--- src/rtl/im2col_sched_if.sv ---
// im2col scheduler bus: sweep configuration and control
// in, patch origins and sweep status out.
interface im2col_sched_if #(
  parameter int h = 512,
  parameter int w = 512,
  parameter int k = 16
);
  localparam int h_width = $clog2(h);
  localparam int w_width = $clog2(w);
  localparam int k_width = $clog2(k);
  localparam int c_width = $clog2(h * w) + 1;

  logic [h_width-1:0] im_h;
  logic [w_width-1:0] im_w;
  logic [k_width-1:0] k_h;
  logic [k_width-1:0] k_w;
  logic [k_width-1:0] stride;
  logic               start;
  logic               abort;
  logic               patch_ready;
  logic               patch_valid;
  logic [h_width-1:0] patch_row;
  logic [w_width-1:0] patch_col;
  logic               patch_last;
  logic [c_width-1:0] patch_count;
  logic               busy;
  logic               done;
  logic               err;

  modport master (
    output im_h, im_w, k_h, k_w, stride,
    output start, abort, patch_ready,
    input  patch_valid, patch_row, patch_col,
    input  patch_last, patch_count,
    input  busy, done, err
  );

  modport slave (
    input  im_h, im_w, k_h, k_w, stride,
    input  start, abort, patch_ready,
    output patch_valid, patch_row, patch_col,
    output patch_last, patch_count,
    output busy, done, err
  );
endinterface

--- src/rtl/im2col_sched.sv ---
// Raster-order patch origin scheduler for im2col/GEMM.
// Walks patch top-left corners with a shared stride.
module im2col_sched #(
  parameter int h = 512,
  parameter int w = 512,
  parameter int k = 16
) (
  input logic           clk,
  input logic           reset,
  im2col_sched_if.slave bus
);
  localparam int h_width = $clog2(h);
  localparam int w_width = $clog2(w);
  localparam int k_width = $clog2(k);
  localparam int c_width = $clog2(h * w) + 1;
  localparam int h1 = h_width + 1;
  localparam int w1 = w_width + 1;

  typedef enum logic [1:0] {
    IDLE,
    CHECK,
    ISSUE,
    FINISH
  } state_t;

  state_t             state_q, state_d;
  logic [h_width-1:0] im_h_q, im_h_d;
  logic [w_width-1:0] im_w_q, im_w_d;
  logic [k_width-1:0] k_h_q, k_h_d;
  logic [k_width-1:0] k_w_q, k_w_d;
  logic [k_width-1:0] stride_q, stride_d;
  logic [h_width-1:0] row_q, row_d;
  logic [w_width-1:0] col_q, col_d;
  logic [c_width-1:0] count_q, count_d;
  logic               err_q, err_d;

  logic [w1-1:0] col_end;
  logic [h1-1:0] row_end;
  logic          col_adv;
  logic          row_adv;
  logic          illegal;
  logic          issue;

  // Origins never exceed im-k, so one extra bit holds the sums.
  always_comb begin
    col_end = w1'(col_q) + w1'(stride_q)
            + w1'(k_w_q);
    row_end = h1'(row_q) + h1'(stride_q)
            + h1'(k_h_q);
    col_adv = col_end <= w1'(im_w_q);
    row_adv = row_end <= h1'(im_h_q);
    illegal = (k_h_q == '0)
           || (k_w_q == '0)
           || (stride_q == '0)
           || (h1'(k_h_q) > h1'(im_h_q))
           || (w1'(k_w_q) > w1'(im_w_q));
    issue   = state_q == ISSUE;
  end

  always_comb begin
    state_d  = state_q;
    im_h_d   = im_h_q;
    im_w_d   = im_w_q;
    k_h_d    = k_h_q;
    k_w_d    = k_w_q;
    stride_d = stride_q;
    row_d    = row_q;
    col_d    = col_q;
    count_d  = count_q;
    err_d    = err_q;
    unique case (state_q)
      IDLE: begin
        if (bus.start) begin
          im_h_d   = bus.im_h;
          im_w_d   = bus.im_w;
          k_h_d    = bus.k_h;
          k_w_d    = bus.k_w;
          stride_d = bus.stride;
          count_d  = '0;
          err_d    = 1'b0;
          state_d  = CHECK;
        end
      end
      CHECK: begin
        if (illegal) begin
          err_d   = 1'b1;
          state_d = FINISH;
        end else begin
          row_d   = '0;
          col_d   = '0;
          state_d = ISSUE;
        end
      end
      ISSUE: begin
        if (bus.patch_ready) begin
          count_d = count_q + 1'b1;
          unique case (1'b1)
            col_adv: begin
              col_d = col_q + w_width'(stride_q);
            end
            !col_adv && row_adv: begin
              col_d = '0;
              row_d = row_q + h_width'(stride_q);
            end
            default: state_d = FINISH;
          endcase
        end
      end
      FINISH: begin
        err_d   = 1'b0;
        state_d = IDLE;
      end
      default: state_d = IDLE;
    endcase
    // Abort drops the sweep, including any same-cycle accept.
    if (bus.abort && state_q != IDLE) begin
      row_d   = row_q;
      col_d   = col_q;
      count_d = count_q;
      err_d   = 1'b0;
      state_d = IDLE;
    end
  end

  always_ff @(posedge clk) begin
    if (!reset) begin
      state_q  <= IDLE;
      im_h_q   <= '0;
      im_w_q   <= '0;
      k_h_q    <= '0;
      k_w_q    <= '0;
      stride_q <= '0;
      row_q    <= '0;
      col_q    <= '0;
      count_q  <= '0;
      err_q    <= 1'b0;
    end else begin
      state_q  <= state_d;
      im_h_q   <= im_h_d;
      im_w_q   <= im_w_d;
      k_h_q    <= k_h_d;
      k_w_q    <= k_w_d;
      stride_q <= stride_d;
      row_q    <= row_d;
      col_q    <= col_d;
      count_q  <= count_d;
      err_q    <= err_d;
    end
  end

  assign bus.patch_valid = issue;
  assign bus.patch_row   = row_q;
  assign bus.patch_col   = col_q;
  assign bus.patch_last  = issue && !col_adv
                        && !row_adv;
  assign bus.patch_count = count_q;
  assign bus.busy        = state_q != IDLE;
  assign bus.done        = (state_q == FINISH)
                        && !bus.abort;
  assign bus.err         = bus.done && err_q;
endmodule

--- src/flat_wrapper.sv ---
// flat-port wrapper written by rule: the top's interface ports become plain ports
module im2col_sched_flat 
#(
  parameter int h = 512,
  parameter int w = 512,
  parameter int k = 16
)
  (clk, reset, bus_im_h, bus_im_w, bus_k_h, bus_k_w, bus_stride, bus_start, bus_abort, bus_patch_ready, bus_patch_valid, bus_patch_row, bus_patch_col, bus_patch_last, bus_patch_count, bus_busy, bus_done, bus_err);
  im2col_sched_if #(.h(h), .w(w), .k(k)) bus_i ();
  input logic clk;
  input logic reset;
  input wire logic [$bits(bus_i.im_h)-1:0] bus_im_h;
  input wire logic [$bits(bus_i.im_w)-1:0] bus_im_w;
  input wire logic [$bits(bus_i.k_h)-1:0] bus_k_h;
  input wire logic [$bits(bus_i.k_w)-1:0] bus_k_w;
  input wire logic [$bits(bus_i.stride)-1:0] bus_stride;
  input wire logic [$bits(bus_i.start)-1:0] bus_start;
  input wire logic [$bits(bus_i.abort)-1:0] bus_abort;
  input wire logic [$bits(bus_i.patch_ready)-1:0] bus_patch_ready;
  output wire logic [$bits(bus_i.patch_valid)-1:0] bus_patch_valid;
  output wire logic [$bits(bus_i.patch_row)-1:0] bus_patch_row;
  output wire logic [$bits(bus_i.patch_col)-1:0] bus_patch_col;
  output wire logic [$bits(bus_i.patch_last)-1:0] bus_patch_last;
  output wire logic [$bits(bus_i.patch_count)-1:0] bus_patch_count;
  output wire logic [$bits(bus_i.busy)-1:0] bus_busy;
  output wire logic [$bits(bus_i.done)-1:0] bus_done;
  output wire logic [$bits(bus_i.err)-1:0] bus_err;
  assign bus_i.im_h = bus_im_h;
  assign bus_i.im_w = bus_im_w;
  assign bus_i.k_h = bus_k_h;
  assign bus_i.k_w = bus_k_w;
  assign bus_i.stride = bus_stride;
  assign bus_i.start = bus_start;
  assign bus_i.abort = bus_abort;
  assign bus_i.patch_ready = bus_patch_ready;
  assign bus_patch_valid = bus_i.patch_valid;
  assign bus_patch_row = bus_i.patch_row;
  assign bus_patch_col = bus_i.patch_col;
  assign bus_patch_last = bus_i.patch_last;
  assign bus_patch_count = bus_i.patch_count;
  assign bus_busy = bus_i.busy;
  assign bus_done = bus_i.done;
  assign bus_err = bus_i.err;
  im2col_sched #(.h(h), .w(w), .k(k)) u_core (.clk(clk), .reset(reset), .bus(bus_i));
endmodule
--- config.mk ---
export PLATFORM = asap7
export DESIGN_NAME = im2col_sched_flat
export DESIGN_NICKNAME = d
export VERILOG_FILES = /design/src/rtl/im2col_sched_if.sv /design/src/rtl/im2col_sched.sv /design/src/flat_wrapper.sv
export SDC_FILE = /design/constraint.sdc
export NUM_CORES = 1
export LEC_CHECK = 0
export BUFFER_PORTS_ARGS = -buffer_cell BUFx4_ASAP7_75t_R
export CAP_MARGIN = 20
export CELL_PAD_IN_SITES_DETAIL_PLACEMENT = 2
export CELL_PAD_IN_SITES_GLOBAL_PLACEMENT = 2
export CORE_MARGIN = 1
export CORE_UTILIZATION = 40
export CORNER = BC
export CTS_CLUSTER_SIZE = 16
export DETAILED_ROUTE_END_ITERATION = 12
export PLACE_DENSITY_LB_ADDON = 0.1
export SYNTH_ARGS = -nofsm -noshare
export SYNTH_HDL_FRONTEND = slang
export SYNTH_SLANG_ARGS = --single-unit
--- constraint.sdc ---
# times in ps, capacitances in fF
create_clock -name clk -period 1260 [get_ports clk]
set_input_delay 378 -clock clk [delete_from_list [all_inputs] [get_ports clk]]
set_output_delay 378 -clock clk [all_outputs]
set_load 3 [all_outputs]
# --- After elaboration in Yosys (flattened, before gate mapping) ---
# Cells that the tools add are included.
word_totals:
  reg_bits: 70
  output_inout_bits: 42
  wordCells: 80
op_classes:
  n_addsub: 7
  n_lt_le_gt_ge: 4
  eq_ne: 10
  n_mux: 18
  bitwise: 2
  n_reduce_logical: 29
ops:
  columns: ["op", "count"]
  rows:
  - ["$pmux 9 s2", 3]
  - ["$mux 19", 2]
  - ["$pmux 19 s2", 1]
  - ["$mux 9", 4]
  - ["$add 10x4->10", 2]
  - ["$add 9x4->10", 2]
  - ["$le 10x9->1", 2]
  - ["$add 19x1->19 const B", 1]
  - ["$add 9x4->9", 2]
  - ["$gt 4x9->1", 2]
  - ["$logic_not 4->1", 3]
  - ["$ne 2x2->1 const B", 5]
  - ["$reduce_and 5->1", 2]
  - ["$pmux 2 s4", 1]
  - ["$logic_and 1x1->1", 6]
  - ["$mux 2", 3]
  - ["$reduce_and 3->1", 2]
  - ["$reduce_bool 2->1", 3]
  - ["$eq 2x2->1 const B", 2]
  - ["$logic_or 1x1->1", 4]
  - ["$reduce_and 4->1", 1]
  - ["$reduce_or 2->1", 2]
  - ["$logic_not 1->1", 3]
  - ["$mux 1", 3]
  - ["other kinds (8)", 9]

# --- Depth between registers and ports, before layout ---
# Gate-level depths: netlist of the first run.
logic_depth:
  depth_word: 9
  depth_mapped: 17
  mapped_depth_nobuf: 15

# --- Worst setup path before layout of the first run ---
# No wires, ideal clock.
synth_timing:
  path_kind: "input to output"
  start: "in bus_abort"
  end: "out bus_err"
  arrival_ps: 427.3
  required_ps: 882.0
  path_slack_ps: 454.7
  stages: 3
  path_buffers: 0
  cell_sequence: "OR3x1 > OR2x2 > INVx1"
synth_between:
  elab_chain_len: 3
synth_lines:
  columns: ["element", "line", "source"]
  rows:
  - ["from (decl)", "flat_wrapper.sv:18", "input wire logic [$bits(bus_i.abort)-1:0] bus_abort;"]
  - ["$logic_not 1->1", "im2col_sched.sv:159", "&& !bus.abort;"]
  - ["$logic_and 1x1->1", "im2col_sched.sv:159", null]
  - ["$logic_and 1x1->1", "im2col_sched.sv:160", "assign bus.err = bus.done && err_q;"]
  - ["to (decl)", "flat_wrapper.sv:27", "output wire logic [$bits(bus_i.err)-1:0] bus_err;"]
# No other way between the ends.

# --- Final worst setup path of the first run ---
layout_timing:
  start: "reg u_core.stride_q[1]"
  end: "out bus_patch_last"
layout_between:
  elab_chain_len: 6
  word_cells_on_any_way: 10
  classes_between: "4 x add/sub; 2 x order compare; 4 x reduce/logical"
layout_lines:
  columns: ["element", "line", "source"]
  rows:
  - ["from (decl)", "im2col_sched.sv:31", "logic [k_width-1:0] stride_q, stride_d;"]
  - ["from (signal assigned)", "im2col_sched.sv:143", "stride_q <= stride_d;"]
  - ["$add 9x4->10", "im2col_sched.sv:46", "col_end = w1'(col_q) + w1'(stride_q)"]
  - ["$add 10x4->10", "im2col_sched.sv:47", "+ w1'(k_w_q);"]
  - ["$le 10x9->1", "im2col_sched.sv:50", "col_adv = col_end <= w1'(im_w_q);"]
  - ["$logic_not 1->1", "im2col_sched.sv:154", "assign bus.patch_last = issue && !col_adv"]
  - ["$logic_and 1x1->1", "im2col_sched.sv:154", null]
  - ["$logic_and 1x1->1 *", "im2col_sched.sv:155", "&& !row_adv;"]
  - ["to (decl)", "flat_wrapper.sv:23", "output wire logic [$bits(bus_i.patch_last)-1:0] bus_patch_last;"]
# Mark *: on every way between the ends. The rest lies on a longest branch, timed or not.

==> results of run 1 <==
Yosys cell counts, types with 11 or more instances:
library cell	number	area share
NAND2x1	57	0.066
AO21x1	35	0.040
AND4x1	15	0.020
FAx1	18	0.048
XNOR2x2	11	0.023
OA21x2	28	0.038
BUFx2	25	0.024
OR2x2	13	0.015
DFFHQNx1	70	0.27
OR3x1	19	0.022
OR4x1	11	0.015
NOR2x1	16	0.018
INVx1	81	0.047
AND2x2	27	0.031
OA211x2	37	0.057
AND3x1	32	0.037
how the worst max path moves through the flow:
stage	start	end	cells past startpoint
2_1_floorplan	bus_abort	bus_err	3
3_3_place_gp	u_core.stride_q[1]$_SDFFE_PN0P_	bus_patch_last	14
3_5_place_dp	u_core.stride_q[1]$_SDFFE_PN0P_	bus_patch_last	14
4_1_cts	u_core.stride_q[1]$_SDFFE_PN0P_	bus_patch_last	14
5_1_grt	u_core.stride_q[1]$_SDFFE_PN0P_	bus_patch_last	14
6_report	u_core.stride_q[1]$_SDFFE_PN0P_	bus_patch_last	14
critical path, stage by stage, from the launching register on:
cell	delay (ps)
DFFHQNx1	70
FAx1	93
AND2x2	32
INVx1	10
FAx1	25
INVx1	18
MAJx2	25
AOI211x1	25
FAx1	45
INVx1	10
AND5x1	28
AO211x2	24
AND3x1	30
AND3x1	23
BUFx4	20
registers in the layout, summed over array words and instances, names as in the netlist:
signal	flops
u_core.state_q	2
u_core.bus.patch_count	19
u_core.stride_q	4
u_core.err_q	1
u_core.k_w_q	4
u_core.im_w_q	9
u_core.bus.patch_col	9
u_core.bus.patch_row	9
u_core.im_h_q	9
u_core.k_h_q	4
power by group through the flow:
| stage | clock network (µW) | registers [µW] | logic, µW |
|---|---|---|---|
| 4_1_cts | 82.5 | 123 | 187 |
| 6_report | 82.0 | 123 | 189 |
| 3_3_place_gp | 0 | 126 | 184 |
| 3_5_place_dp | 0 | 126 | 187 |
| 2_1_floorplan | 0 | 120 | 170 |
| 5_1_grt | 85.2 | 124 | 198 |
routing by layer:
metal  up-vias  GRT usage
M7           -          0
M6           0          0
M5           0     0.0238
M4          56     0.0196
M3         205      0.186
M2        3256      0.222
M1        2236          -
kinds of logic after synthesis:
| logic type | count (synthesis) |
|---|---|
| DFF | 70 |
| and+or+nand+nor | 215 |
| AOI/OAI and AO/OA | 164 |
| buffers and inverters | 117 |
| xor gates and xnor gates | 21 |
| adders and majority gates | 28 |
final cells by class:
class,instances,share of cell area
Sequential cell,70,0.236
Clock inverter,2,0.00202
Timing Repair Buffer,77,0.0905
Tap cell,100,0.0337
Inverter,88,0.0475
Multi-Input combinational cell,428,0.565
Clock buffer,14,0.0256
per-stage QoR:
| stage | worst slack (ps) | hold WS [ps] | total power, µW | instance area (µm²) |
|---|---|---|---|---|
| 6_report | 352 | 48.6 | 393 | 86.6 |
| 5_1_grt | 329 | 50.5 | 407 | 86.6 |
| 4_1_cts | 349 | 48.9 | 393 | 86.6 |
| 3_5_place_dp | 408 | 48.7 | 313 | 84.3 |
| 3_3_place_gp | 419 | 47.8 | 310 | 84.3 |
| 2_1_floorplan | 455 | 46.5 | 290 | 75.9 |
==> metrics.txt, run 1 <==
status=finished clean; register area share after synthesis=0.269; max-cap viol count=0; register area=20.4 µm²; Syn-to-layout area delta=14.2%; post_cts resized=0; Final Non-Filler Cells=779; HPWL after detailed placement=1420 µm; final-report hold violation count=0; Adder-Cell Fraction of Synth Area=0.0657; WHS Endpoint=u_core.bus.patch_count[12]$_SDFFE_PN0P_; Clk Latency, worst-skew pair=48 ps; CP Launch Type=register; fillers=1223; GRT Util Overall=0.0931; count of pins over their slew limit=0; critical path arrival=530 ps; via/cell ratio=7.39; I/O pin count=77; DR WL M3=899 µm; Netlist cell types=50; Yosys reg bits=70; synthesized area=75.9 µm²; Initial DRC Count=126; CP required=882 ps; Final Skew=3.47 ps; # diodes=0; RSZ-0062 raised after global routing=no; vias in the first global route=5699; number of placement rows=50; drt pass-1 iters=4; simple-gate share of the synthesized area=0.269; Setup Buffers After CTS=0; Die ar.=249 µm²; GPL Wtd Cong=0.566; clock group share of total power=0.209; fmax=1100 MHz; DR WL/cell=2.38 µm; Tmin final=908 ps; GR Overflow Total=0; pwr/cell area=4540 mW/mm²; Routed M2 length=800 µm; chip height=15.8 µm; CORE AREA=185 µm²; Rel. slew slack=0.164; Routed Antenna Nets=0; DRC viols=0; pin count of the biggest net entering global routing=78; post-synthesis compound-gate area fraction=0.266; Clock Sinks=70; layout cell share with drive strength beyond 1=0.376; CTS buffer count=9; Syn. warnings=1; Crit Path Category=reg2out; first-pass GRT wire length=2970 µm; largest family of logic cells by synthesized area=simple AND/OR/NAND/NOR gates; critical path endpoint category=output port; FF-to-FF Start=u_core.stride_q[1]$_SDFFE_PN0P_; Multi-input gate area=49.0 µm²; Pleak=0.0579 µW; cells after synthesis=615; Hold Buf Count CTS=0; sequential power share=0.312; TritonCTS clock tree=done; Hold Path Stages=2; peak supply drop=0.00128 V; ys flop type=DFFHQNx1; wirelength, routed=1860 µm; commonest non-fill, non-tap cell in the layout=BUFx4; DR WL M4=107 µm; worst-case reg-to-reg path depth=14; most frequent cells in the layout=BUFx4 (85), INVx1 (81), DFFHQNx1 (70); total vias in the final route=5753; Synth Net Count=668; XOR/XNOR share of the synthesized area=0.0451; hold wc startpoint=u_core.bus.patch_count[12]$_SDFFE_PN0P_; net switching power=150 µW; syn_area_per_cell=0.123 µm²; Clock Path Buffers=2; Die W=15.8 µm; PortBufs=76; Total Nets Final=727; worst reg2reg setup slack=726 ps; H-tree depth=3; Worst Tran Pin Value=268 ps; Initial Utilization=0.410; post-layout util=0.468; Logic pwr share=0.480; DR top layer=M5; worst hold path type=reg2reg; Final TNS setup=0 ps; CTS root buf=BUFx4; # placed instances=763; R2R Path End=u_core.bus.patch_col[6]$_SDFFE_PN0P_; Max FO, Critical Path=6; Sw Ratio=0.381; fraction of registers with async set/reset=0; Tcrit/Tclk final=0.720; P_int=243 µW; CTS clock-pin slew for the worst setup and hold paths=19 ps; Final setup viols=0
No activity file was read; power rests on OpenSTA's default activity.
==> inputs of run 2 (changes only) <==
--- a/config.mk
+++ b/config.mk
@@ -10,7 +10,7 @@
 export CELL_PAD_IN_SITES_DETAIL_PLACEMENT = 2
 export CELL_PAD_IN_SITES_GLOBAL_PLACEMENT = 2
 export CORE_MARGIN = 1
-export CORE_UTILIZATION = 40
+export CORE_UTILIZATION = 38
 export CORNER = BC
 export CTS_CLUSTER_SIZE = 16
 export DETAILED_ROUTE_END_ITERATION = 12
==> constraint.sdc (replaced) <==
# times in ps, capacitances in fF
create_clock -name clk -period 877 [get_ports clk]
set_input_delay 263.1 -clock clk [delete_from_list [all_inputs] [get_ports clk]]
set_output_delay 263.1 -clock clk [all_outputs]
set_load 3 [all_outputs]
==> run 2 against run 1 <==
Combinational power rose by 43%. Final cell count is 0.51% higher. Worst setup slack got worse by 270 ps. Flip-flop and latch count unchanged. Via count grew 0.61%. Power grew 50%. Sequential share of layout area decreased by 0.25 points. Wire length up 0.48%. Global-route usage down 0.39 points. Sequential power is 43% higher. Critical endpoint unchanged. Largest power group unchanged.
==> metrics.txt, run 2 (synthesis results as in run 1) <==
post_cts resized=0; CTS buffer count=9; Total Nets Final=727; worst reg2reg setup slack=337 ps; hold slack=47.5 ps; peak supply drop=0.00202 V; DR WL M4=84 µm; Final setup viols=0; worst hold path type=reg2reg; Clock Sinks=70; # placed instances=767; layout cell share with drive strength beyond 1=0.376; Routed Antenna Nets=0; GR Overflow Total=0; vias in the first global route=5829; total vias in the final route=5788; DR WL/cell=2.38 µm; count of pins over their slew limit=0; critical path endpoint category=output port; drt pass-1 iters=4; Worst Tran Pin Value=234 ps; Pleak=0.0586 µW; Final Power=589 µW; Clock Path Buffers=2; wirelength, routed=1870 µm; CP required=614 ps; CP Launch Type=register; Die ar.=260 µm²; via/cell ratio=7.39; Setup Buffers After CTS=0; first-pass GRT wire length=3030 µm; crit-path cells=FAx1, AND2x2, INVx1, FAx1, INVx1, MAJx2, AOI211x1, FAx1, INVx1, AND5x1, AO211x2, AND3x1, AND3x1, BUFx4; Final Non-Filler Cells=783; number of placement rows=52; max-cap viol count=0; Routed M2 length=783 µm; DR WL M3=956 µm; H-tree depth=3; Syn-to-layout area delta=15.4%; Rel. slew slack=0.268; Tmin final=794 ps; Initial Utilization=0.384; pwr/cell area=6730 mW/mm²; CTS root buf=BUFx4; Max FO, Critical Path=6; CTS clock-pin slew for the worst setup and hold paths=20 ps; HPWL after detailed placement=1420 µm; commonest non-fill, non-tap cell in the layout=BUFx4; Initial DRC Count=115; pin count of the biggest net entering global routing=78; # diodes=0; max reg flops=19; CP max-delay cell=FAx1; GPL Wtd Cong=0.554; GRT Util Overall=0.0892; Crit Path Category=reg2out; TritonCTS clock tree=done; Buf/Inv on CP=4; status=finished clean; most frequent cells in the layout=BUFx4 (85), INVx1 (81), DFFHQNx1 (70); Tcrit/Tclk final=0.905; Final Skew=3.24 ps; Final TNS setup=0 ps; RSZ-0062 raised after global routing=no; crit-path max cell delay=93 ps; Clk Latency, worst-skew pair=49 ps; PortBufs=76; Hold Buf Count CTS=0; DRC viols=0; fmax=1260 MHz; family with the most delay on the worst path=adder cells; chip height=16.1 µm; Die W=16.1 µm; CORE AREA=198 µm²; critical path arrival=531 ps; I/O pin count=77; final-report hold violation count=0
[run 2: cell count changes in the layout (fill, tap and decap cells not counted), sizes merged]
cell     previous run  this run
CKINVDC             0         1
BUF                91        90
[run 2: worst paths after layout]
path                                            from                                       to  cells after the start
max                  u_core.stride_q[1]$_SDFFE_PN0P_                           bus_patch_last                     14
min          u_core.bus.patch_count[14]$_SDFFE_PN0P_  u_core.bus.patch_count[15]$_SDFFE_PN0P_                      2
max reg2reg          u_core.stride_q[2]$_SDFFE_PN0P_     u_core.bus.patch_col[7]$_SDFFE_PN0P_                     14
min reg2reg  u_core.bus.patch_count[14]$_SDFFE_PN0P_  u_core.bus.patch_count[15]$_SDFFE_PN0P_                      2
[run 2: per-stage QoR]
step                 util  setup WS [ps]  cell area [µm²]
floorplan               -            187             75.9
global placement    0.426            150             84.4
detailed placement  0.426            137             84.4
CTS                 0.443           80.0             87.6
global route        0.443           60.7             87.6
finish              0.443           83.4             87.6
[run 2: final cells by class]
type	count	area (µm²)
clock inverters	3	0.554
flip-flops and latches	70	20.4
clock buffers	13	2.67
repair buffers	77	7.84
well taps	104	3.03
inverters	88	4.11
fillers	1266	110
multi-input cells	428	49.0
[run 2: routing by layer]
metal,GRT usage,vias to the layer above,share of wire
M5,0.0182,0,0.022
M7,0,-,0
M1,-,2238,-
M3,0.189,204,0.51
M4,0.0209,53,0.045
M6,0,0,0
M2,0.202,3293,0.42
[run 2: power by group]
group	internal (µW)	leakage [µW]	switching [µW]	total, µW
Combinational	135	0.0443	135	270
Clock	88.1	0.00280	55.1	143
Sequential	145	0.0114	30.4	176
Total	369	0.0586	221	589
[run 2: tightest hold or removal path, cell delays in order, from the launching register on]
cell	delay (ps)
DFFHQNx1	43
OAI21x1	7
AND4x1	13
==> inputs of run 3 (changes only) <==
--- a/config.mk
+++ b/config.mk
@@ -14,7 +14,7 @@
 export CORNER = BC
 export CTS_CLUSTER_SIZE = 16
 export DETAILED_ROUTE_END_ITERATION = 12
-export PLACE_DENSITY_LB_ADDON = 0.1
+export PLACE_DENSITY = 0.91
 export SYNTH_ARGS = -nofsm -noshare
 export SYNTH_HDL_FRONTEND = slang
 export SYNTH_SLANG_ARGS = --single-unit
==> run 3 against run 2 <==
Non-clock buffer count shrank 1. Highest routed layer unchanged. Largest cell class unchanged. Clock skew grew 0.39 ps. Critical endpoint unchanged. Wire length grew 1.1%.
==> metrics.txt, run 3 (synthesis results as in run 1) <==
Crit Path Category=reg2out; number of cells on the critical path=14; pin count of the biggest net entering global routing=78; HPWL after detailed placement=1440 µm; Tcrit/Tclk final=0.911; worst hold path type=reg2reg; peak supply drop=0.00149 V; number of placement rows=52; via/cell ratio=7.54; I/O pin count=77; count of pins over their slew limit=0; max-cap viol count=0; H-tree depth=3; Final Skew=3.63 ps; Pleak=0.0580 µW; layout cell share with drive strength beyond 1=0.375; Final setup viols=0; status=finished clean; CORE AREA=198 µm²; most frequent cells in the layout=BUFx4 (85), INVx1 (81), DFFHQNx1 (70); Worst Tran Pin Value=273 ps; CP required=614 ps; Max FO, Critical Path=6; Syn-to-layout area delta=14.7%; CP Launch Type=register; DP Area=84.3 µm²; wirelength, routed=1890 µm; GRT Util Overall=0.0885; TritonCTS clock tree=done; Rel. slew slack=0.148; worst-case reg-to-reg path depth=14; post-route cell area=87.0 µm²; Hold Buf Count CTS=0; fillers=1213; max reg flops=19; total vias in the final route=5900; Initial DRC Count=136; Clock Path Buffers=2; crit-path cells=FAx1, AND2x2, INVx1, FAx1, INVx1, MAJx2, AOI211x1, FAx1, INVx1, AND5x1, AO211x2, AND3x1, AND3x1, BUFx4; vias in the first global route=5917; Final TNS setup=0 ps; # diodes=0; Routed Antenna Nets=0; CTS buffer count=9; Clk Latency, worst-skew pair=49 ps; chip height=16.1 µm; final-report hold violation count=0; family with the most delay on the worst path=adder cells; DR WL/cell=2.41 µm; Total Nets Final=726; DRC viols=0; post_cts resized=0; Clock Sinks=70; Buf/Inv on CP=4; RSZ-0062 raised after global routing=no; Hold Path Stages=2; CTS root buf=BUFx4; first-pass GRT wire length=3020 µm; critical path arrival=536 ps; Setup Buffers After CTS=0; GPL Wtd Cong=0.546; commonest non-fill, non-tap cell in the layout=BUFx4; Initial Utilization=0.384; drt pass-1 iters=4; Final Power=573 µW; Die W=16.1 µm; post-layout util=0.440; pwr/cell area=6580 mW/mm²; critical path endpoint category=output port; crit-path max cell delay=94 ps; fmax=1250 MHz; PortBufs=76; CTS clock-pin slew for the worst setup and hold paths=20 ps; CP max-delay cell=FAx1; Tmin final=799 ps; Die ar.=260 µm²; GR Overflow Total=0
[run 3: changes by cell type in the layout (fill, tap and decap cells not counted), sizes merged]
cell | before | now
BUF | 90 | 89
[run 3: tightest hold or removal path, stage by stage (launching register included)]
cell and delay (ps):
DFFHQNx1 43, OAI21x1 7, AND4x1 12
[run 3: routing by layer]
layer / global-route usage / vias to the layer above / wire (µm) / part of all wire
M7: 0 / - / 0 / 0
M3: 0.191 / 269 / 980 / 0.52
M4: 0.0207 / 52 / 127 / 0.067
M2: 0.193 / 3344 / 731 / 0.39
M6: 0 / 0 / 0 / 0
M5: 0.0215 / 0 / 47 / 0.025
M1: - / 2235 / - / -
[run 3: where the power goes]
group,total [µW],internal (µW),switching [µW]
Clock,124,72.5,51.5
Combinational,273,136,137
Sequential,176,146,30.4
[run 3: layout make-up]
type	count	area, µm²	area share
clock buffers	13	2.26	0.0260
clock inverters	3	0.496	0.00570
inverters	88	4.11	0.0472
multi-input cells	428	49.0	0.563
flip-flops and latches	70	20.4	0.235
well taps	104	3.03	0.0348
repair buffers	76	7.76	0.0891
[run 3: worst paths after layout]
kind,start,endpoint,slack [ps]
worst max-delay path,u_core.stride_q[1]$_SDFFE_PN0P_,bus_patch_last,78
worst min-delay path,u_core.bus.patch_count[14]$_SDFFE_PN0P_,u_core.bus.patch_count[15]$_SDFFE_PN0P_,50
worst max register to register,u_core.stride_q[2]$_SDFFE_PN0P_,u_core.bus.patch_col[7]$_SDFFE_PN0P_,337
worst min register to register,u_core.bus.patch_count[14]$_SDFFE_PN0P_,u_core.bus.patch_count[15]$_SDFFE_PN0P_,50
[run 3: through the flow]
step	hold slack, ps	setup WS (ps)	cells
final	49.6	77.9	782
after global routing	52.0	58.7	782
after CTS	49.6	76.8	782
after detailed placement	49.2	134	766
after global placement	47.7	153	766
after floorplan	46.5	187	615
